--- config.mk ---
export PLATFORM = ihp-sg13g2
export DESIGN_NAME = vend_dispense_ctrl
export DESIGN_NICKNAME = d
export VERILOG_FILES = /design/src/rtl/vend_pkg.sv /design/src/rtl/vend_pend_cnt.sv /design/src/rtl/vend_dispense_ctrl.sv
export SDC_FILE = /design/constraint.sdc
export NUM_CORES = 1
export LEC_CHECK = 0
export ABC_AREA = 1
export BUFFER_PORTS_ARGS = -buffer_cell sg13g2_buf_4
export CAP_MARGIN = 5
export CORE_MARGIN = 24
export CORE_UTILIZATION = 40
export CTS_CLUSTER_SIZE = 7
export DETAILED_ROUTE_END_ITERATION = 8
export MAX_ROUTING_LAYER = Metal4
export PLACE_DENSITY = 0.65
export SLEW_MARGIN = 40
export SYNTH_ARGS = -nofsm -noshare
export SYNTH_HDL_FRONTEND = slang
export SYNTH_SLANG_ARGS = --single-unit
--- constraint.sdc ---
create_clock -name sys_clk -period 2.1 [get_ports sys_clk]
set_input_delay 0 -clock sys_clk [delete_from_list [all_inputs] [get_ports sys_clk]]
set_output_delay 0 -clock sys_clk [all_outputs]
set_load 0.02 [all_outputs]
--- src/rtl/vend_pkg.sv ---
// Shared types and default timing for the vending dispense sequencer.
// Holds the controller state encoding and the default parameter values.
package vend_pkg;

  typedef enum logic [2:0] {
    S_IDLE      = 3'd0,
    S_MOTOR     = 3'd1,
    S_WAIT_DROP = 3'd2,
    S_SOLENOID  = 3'd3,
    S_GAP       = 3'd4,
    S_FAULT     = 3'd5
  } vend_state_e;

  localparam int MOTOR_CYC_DEF = 50;
  localparam int SOL_CYC_DEF   = 20;
  localparam int DROP_TMO_DEF  = 1000;
  localparam int GAP_CYC_DEF   = 4;
  localparam int PEND_W_DEF    = 3;

  function automatic int max_of(input int a, input int b);
    return (a > b) ? a : b;
  endfunction

endpackage

--- src/rtl/vend_pend_cnt.sv ---
// Saturating up/down pending-job counter with a sticky drop flag.
// A request arriving at full scale is discarded and raises drop.
module vend_pend_cnt import vend_pkg::*; #(
  parameter int W = PEND_W_DEF
) (
  input  logic         sys_clk,
  input  logic         sys_rst,
  input  logic         inc,
  input  logic         dec,
  input  logic         drop_clr,
  output logic [W-1:0] cnt,
  output logic         drop
);

  localparam logic [W-1:0] MAX = '1;

  logic sat;
  logic up;
  logic dn;

  assign sat = (cnt == MAX);
  assign up  = inc & ~sat;
  assign dn  = dec & (cnt != '0);

  // count owed jobs; simultaneous up and down cancel
  always_ff @(posedge sys_clk) begin
    if (sys_rst)
      cnt <= '0;
    else if (up & ~dn)
      cnt <= cnt + 1'b1;
    else if (dn & ~up)
      cnt <= cnt - 1'b1;
  end

  // remember that a request was lost to saturation
  always_ff @(posedge sys_clk) begin
    if (sys_rst)
      drop <= 1'b0;
    else if (drop_clr)
      drop <= 1'b0;
    else if (inc & sat)
      drop <= 1'b1;
  end

endmodule

--- src/rtl/vend_dispense_ctrl.sv ---
// Actuator sequencer: queues cola/change pulses, runs motor and solenoid jobs.
// Optional macro VEND_DISPENSE_STATS_EN adds the po_vend_cnt sensed-drop counter.
module vend_dispense_ctrl import vend_pkg::*; #(
  parameter int MOTOR_CYC = MOTOR_CYC_DEF,
  parameter int SOL_CYC   = SOL_CYC_DEF,
  parameter int DROP_TMO  = DROP_TMO_DEF,
  parameter int GAP_CYC   = GAP_CYC_DEF,
  parameter int PEND_W    = PEND_W_DEF
) (
  input  logic              sys_clk,
  input  logic              sys_rst,
  input  logic              pi_cola_req,
  input  logic              pi_change_req,
  input  logic              pi_drop_sense,
  input  logic              pi_fault_clr,
  output logic              po_motor_en,
  output logic              po_solenoid_en,
  output logic              po_busy,
  output logic              po_fault,
  output logic [PEND_W-1:0] po_cola_pend,
  output logic [PEND_W-1:0] po_change_pend,
  output logic              po_req_drop
`ifdef VEND_DISPENSE_STATS_EN
  ,
  output logic [15:0]       po_vend_cnt
`endif
);

  localparam int TMAX = max_of(max_of(MOTOR_CYC, SOL_CYC),
                               max_of(DROP_TMO, GAP_CYC));
  localparam int TW   = $clog2(TMAX + 1);

  vend_state_e       state;
  vend_state_e       state_n;
  logic [TW-1:0]     tmr;
  logic [TW-1:0]     tmr_ld;
  logic              tmr_done;
  logic              seen;
  logic [PEND_W-1:0] cola_pend;
  logic [PEND_W-1:0] chg_pend;
  logic              cola_drop;
  logic              chg_drop;
  logic              start_cola;
  logic              start_chg;
  logic              motor_d;
  logic              sol_d;
  logic              busy_d;
  logic              fault_d;

  assign tmr_done   = (tmr == '0);
  assign start_cola = (state == S_IDLE) && (cola_pend != '0);
  assign start_chg  = (state == S_IDLE) && (cola_pend == '0)
                      && (chg_pend != '0);

  vend_pend_cnt #(.W(PEND_W)) u_cola_cnt (
    .sys_clk  (sys_clk),
    .sys_rst  (sys_rst),
    .inc      (pi_cola_req),
    .dec      (start_cola),
    .drop_clr (pi_fault_clr),
    .cnt      (cola_pend),
    .drop     (cola_drop)
  );

  vend_pend_cnt #(.W(PEND_W)) u_chg_cnt (
    .sys_clk  (sys_clk),
    .sys_rst  (sys_rst),
    .inc      (pi_change_req),
    .dec      (start_chg),
    .drop_clr (pi_fault_clr),
    .cnt      (chg_pend),
    .drop     (chg_drop)
  );

  assign po_cola_pend   = cola_pend;
  assign po_change_pend = chg_pend;
  assign po_req_drop    = cola_drop | chg_drop;

  // state, phase timer and early-sense flag
  always_ff @(posedge sys_clk) begin
    if (sys_rst) begin
      state <= S_IDLE;
      tmr   <= '0;
      seen  <= 1'b0;
    end else begin
      state <= state_n;
      if (state_n != state)
        tmr <= tmr_ld;
      else if (!tmr_done)
        tmr <= tmr - 1'b1;
      if (state_n == S_MOTOR && state != S_MOTOR)
        seen <= 1'b0;
      else if (state == S_MOTOR && pi_drop_sense)
        seen <= 1'b1;
    end
  end

  // next state: cans before change, one job at a time
  always_comb begin
    state_n = state;
    unique case (state)
      S_IDLE: begin
        if (start_cola)
          state_n = S_MOTOR;
        else if (start_chg)
          state_n = S_SOLENOID;
      end
      S_MOTOR: begin
        if (tmr_done)
          state_n = S_WAIT_DROP;
      end
      S_WAIT_DROP: begin
        if (seen | pi_drop_sense)
          state_n = S_GAP;
        else if (tmr_done)
          state_n = S_FAULT;
      end
      S_SOLENOID: begin
        if (tmr_done)
          state_n = S_GAP;
      end
      S_GAP: begin
        if (tmr_done)
          state_n = S_IDLE;
      end
      S_FAULT: begin
        if (pi_fault_clr)
          state_n = S_IDLE;
      end
      default: state_n = S_IDLE;
    endcase
  end

  // timer reload value for the state being entered
  always_comb begin
    tmr_ld = '0;
    unique case (state_n)
      S_MOTOR:     tmr_ld = TW'(MOTOR_CYC - 1);
      S_WAIT_DROP: tmr_ld = TW'(DROP_TMO - 1);
      S_SOLENOID:  tmr_ld = TW'(SOL_CYC - 1);
      S_GAP:       tmr_ld = TW'(GAP_CYC - 1);
      default:     tmr_ld = '0;
    endcase
  end

  // output decode from the upcoming state
  always_comb begin
    motor_d = (state_n == S_MOTOR);
    sol_d   = (state_n == S_SOLENOID);
    busy_d  = (state_n != S_IDLE);
    fault_d = (state_n == S_FAULT);
  end

  // registered actuator and status outputs
  always_ff @(posedge sys_clk) begin
    if (sys_rst) begin
      po_motor_en    <= 1'b0;
      po_solenoid_en <= 1'b0;
      po_busy        <= 1'b0;
      po_fault       <= 1'b0;
    end else begin
      po_motor_en    <= motor_d;
      po_solenoid_en <= sol_d;
      po_busy        <= busy_d;
      po_fault       <= fault_d;
    end
  end

`ifdef VEND_DISPENSE_STATS_EN
  // count cans confirmed by the drop sensor
  always_ff @(posedge sys_clk) begin
    if (sys_rst)
      po_vend_cnt <= '0;
    else if (state == S_WAIT_DROP && state_n == S_GAP)
      po_vend_cnt <= po_vend_cnt + 16'd1;
  end
`endif

endmodule

==> impl_metrics.toml <==
[layout]
layout.cells.non_filler = 251
layout_commonest_cell = "inv_1"
seq_area_mm2 = 0.00127
layout.nets = 257
antennaDiodeCount = 0
fin_area_mm2 = 0.00321
mostFrequentLayoutCells = "inv_1, nand2_1, nor2_1, dfrbpq_1, tiehi"
num-fill-cells = 380
multi_input_area_mm2 = 0.00116
syn2layout_area_growth_pct = 20.1
drive_gt1_frac = 0.135

[setup_path]
r2r-start = "tmr[0]"
reg2reg_to = "tmr[1]"
cp.arrival_ns = 1.75
worst_setup_path_end_kind = "flop"
cp.required_ns = 2.18
crit_start = "tmr[0]"
crit_type = "reg -> reg"
endpoint = "tmr[1]"
rr_worst_depth = 15
r2r_setup_slack_ns = 0.43
path_max_fanout = 8
startpoint_type = "flop"

[timing]
finalSetupViolations = 0
slew_headroom = 0.904
period_needed_ns = 1.67
slew_violations = 0
clock.fmax_ghz = 0.598
hold_slack_ns = 0.0136
worst_slew_pin_slew_ns = 0.242
drv_fanout = 0
fin_ws_ns = 0.429
rsz0062_at_grt = "false"
fin_setup_tns_ns = 0
hold_viol = 0
finalCritPeriodShare = 0.796
fin_skew_ns = 0.00297

[clock_tree]
clockBufferDepth = 2
clock_sinks = 26
cts_root_buf = "buf_4"
clk_latency_ns = 0.19
cts_inserted_buffers = 5
clkTransAtPathRegs_ns = 0.05
ctsHtreeMaxLevel = 2
tritoncts = "done"

[yosys]
synth_seq_area_share = 0.476
syn-cell-area_mm2 = 0.00267
synth_comb_area_leader = "simple AND/OR/NAND/NOR gates"
ys_ff_latch = 26
yosysUniqueCellTypes = 25
synth_xor_area_frac = 0.0217
yosys_warnings = 1
avgSynthCellArea_um2 = 13.4
netlist_instances = 200
synth_compound_area_frac = 0.0990
synth_mux_area_frac = 0
yosys.area_share.simple = 0.314

[power_and_ir_drop]
p_sw_w = 0.000824
cellLeakagePower_nw = 196
p_int_w = 0.00139
peakVddDrop_uv = 4110
swShare = 0.372
seqPwrFrac = 0.449
p_per_area_mw_per_mm2 = 689
power.clock.fraction = 0.088
power_frac_comb = 0.463

[drt]
antenna_left = 0
via_count = 1227
drt-initial-drc-count = 61
dr.pass1.iters = 4
drc = 0
routedWlPerCell_um = 15.8
routed_wl_um = 3960
post_drt_via_cell_ratio = 4.89

[grt]
antenna_found_initial = 0
grt_pass1_vias = 1284
grt_pass1_wl_um = 6910
grtUsageTotal = 0.0475
grt_max_degree = 9
grt_overflow = 0

[floorplan]
taps = 0
core_mm2 = 0.00617
die_w_um = 130
die_h_um = 130
io_pins = 17
start_util = 0.434
row_count = 20
dieArea_mm2 = 0.0168

[placed_design]
dpl_cell_area_mm2 = 0.00308
gp_congestion = 0.559
dpl_worst_slack_ns = 0.430
dp_cells = 241
dp_hpwl_um = 3250
portBuffers = 16

[run]
drv_cap = 0

[min_path]
hold_class = "in -> reg"

[status]
outcome = "finished, final reports clean"
==> cell type report <==
class | instances | area share
Sequential cell | 26 | 0.396
Clock buffer | 5 | 0.0226
Clock inverter | 2 | 0.00339
Multi-Input combinational cell | 135 | 0.362
Inverter | 36 | 0.0649
Tie cell | 26 | 0.0587
Timing Repair Buffer | 21 | 0.0920
==> timing repair <==
item | 4_1_cts | 5_1_grt
hold buffers | 3 | 0
endpoints found under the hold margin | 6 | 0
setup buffers | 0 | 0
resized for setup | 0 | 0
==> registers in the layout (all words and copies together) (netlist names) <==
name	count
po_busy	1
po_fault	1
u_chg_cnt.drop	1
u_chg_cnt.cnt	3
tmr	10
state	3
u_cola_cnt.cnt	3
po_motor_en	1
u_cola_cnt.drop	1
po_solenoid_en	1
seen	1
==> cells by family (layout without fill, tap and decap cells) <==
group	count (synthesis)	after routing
flops	26	26
xor+xnor	4	4
simple gates	102	102
compound gates	29	29
other cells	1	26
buf+inv	38	64
==> power groups by stage <==
stage / Sequential [W] / Combinational (W) / Clock, W
after floorplan: 0.00102 / 0.000764 / 0
after CTS: 0.000994 / 0.00104 / 0.000204
after global placement: 0.00100 / 0.00104 / 0
final: 0.000994 / 0.00103 / 0.000194
after detailed placement: 0.00100 / 0.00103 / 0
after global routing: 0.00101 / 0.00118 / 0.000224
==> synthesized netlist by cell type <==
cell	count	share of area
a21oi_1	18	0.061
a22oi_1	1	0.0041
and2_1	1	0.0034
buf_1	1	0.0027
buf_4	1	0.0054
dfrbpq_1	26	0.48
inv_1	33	0.067
inv_2	1	0.0027
inv_4	2	0.0081
nand2_1	34	0.092
nand2_2	5	0.020
nand3_1	11	0.037
nand4_1	2	0.0081
nor2_1	30	0.081
nor2_2	3	0.012
nor2b_1	5	0.017
nor2b_2	1	0.0047
nor3_1	7	0.024
nor3_2	1	0.0061
nor4_1	1	0.0041
o21ai_1	10	0.034
or2_1	1	0.0034
tiehi	1	0.0027
xnor2_1	3	0.016
xor2_1	1	0.0054
==> metal layers <==
metal | GRT usage | part of all wire | vias to the layer above | wire, µm
Metal5 | - | 0 | - | 0
Metal4 | 0 | 0.012 | 0 | 46
Metal1 | - | - | 720 | -
Metal2 | 0.0778 | 0.53 | 498 | 2090
Metal3 | 0.0608 | 0.46 | 9 | 1830
==> worst max-delay path, stage by stage, from the launching register on <==
cell      delay, ns
dfrbpq_1       0.21
nor2_2         0.08
nand4_1        0.22
nor3_2         0.12
nand4_1        0.10
buf_1          0.17
nand2_2        0.05
nand2_2        0.05
nand2_2        0.04
nand3_1        0.11
nand2_1        0.07
nand2_2        0.13
nor2_2         0.08
nor2_2         0.05
inv_4          0.04
nor2_1         0.04
==> worst min path at each step <==
| stage | to | slack (ns) | cells past startpoint | startpoint |
|---|---|---|---|---|
| final | seen | 0.01 | 3 | pi_drop_sense |
| after global routing | seen | 0.009 | 3 | pi_drop_sense |
| after CTS | seen | 0.007 | 3 | pi_drop_sense |
| after detailed placement | tmr[9] | 0.18 | 2 | sys_rst |
| after global placement | tmr[9] | 0.18 | 2 | sys_rst |
| after floorplan | tmr[3] | 0.06 | 1 | sys_rst |
==> stage by stage <==
stage / total power, W / util
3_3_place_gp: 0.00204 / 0.499
5_1_grt: 0.00242 / 0.521
6_report: 0.00221 / 0.521
2_1_floorplan: 0.00179 / -
4_1_cts: 0.00224 / 0.521
3_5_place_dp: 0.00203 / 0.499
(Power assumes the default switching activity.)
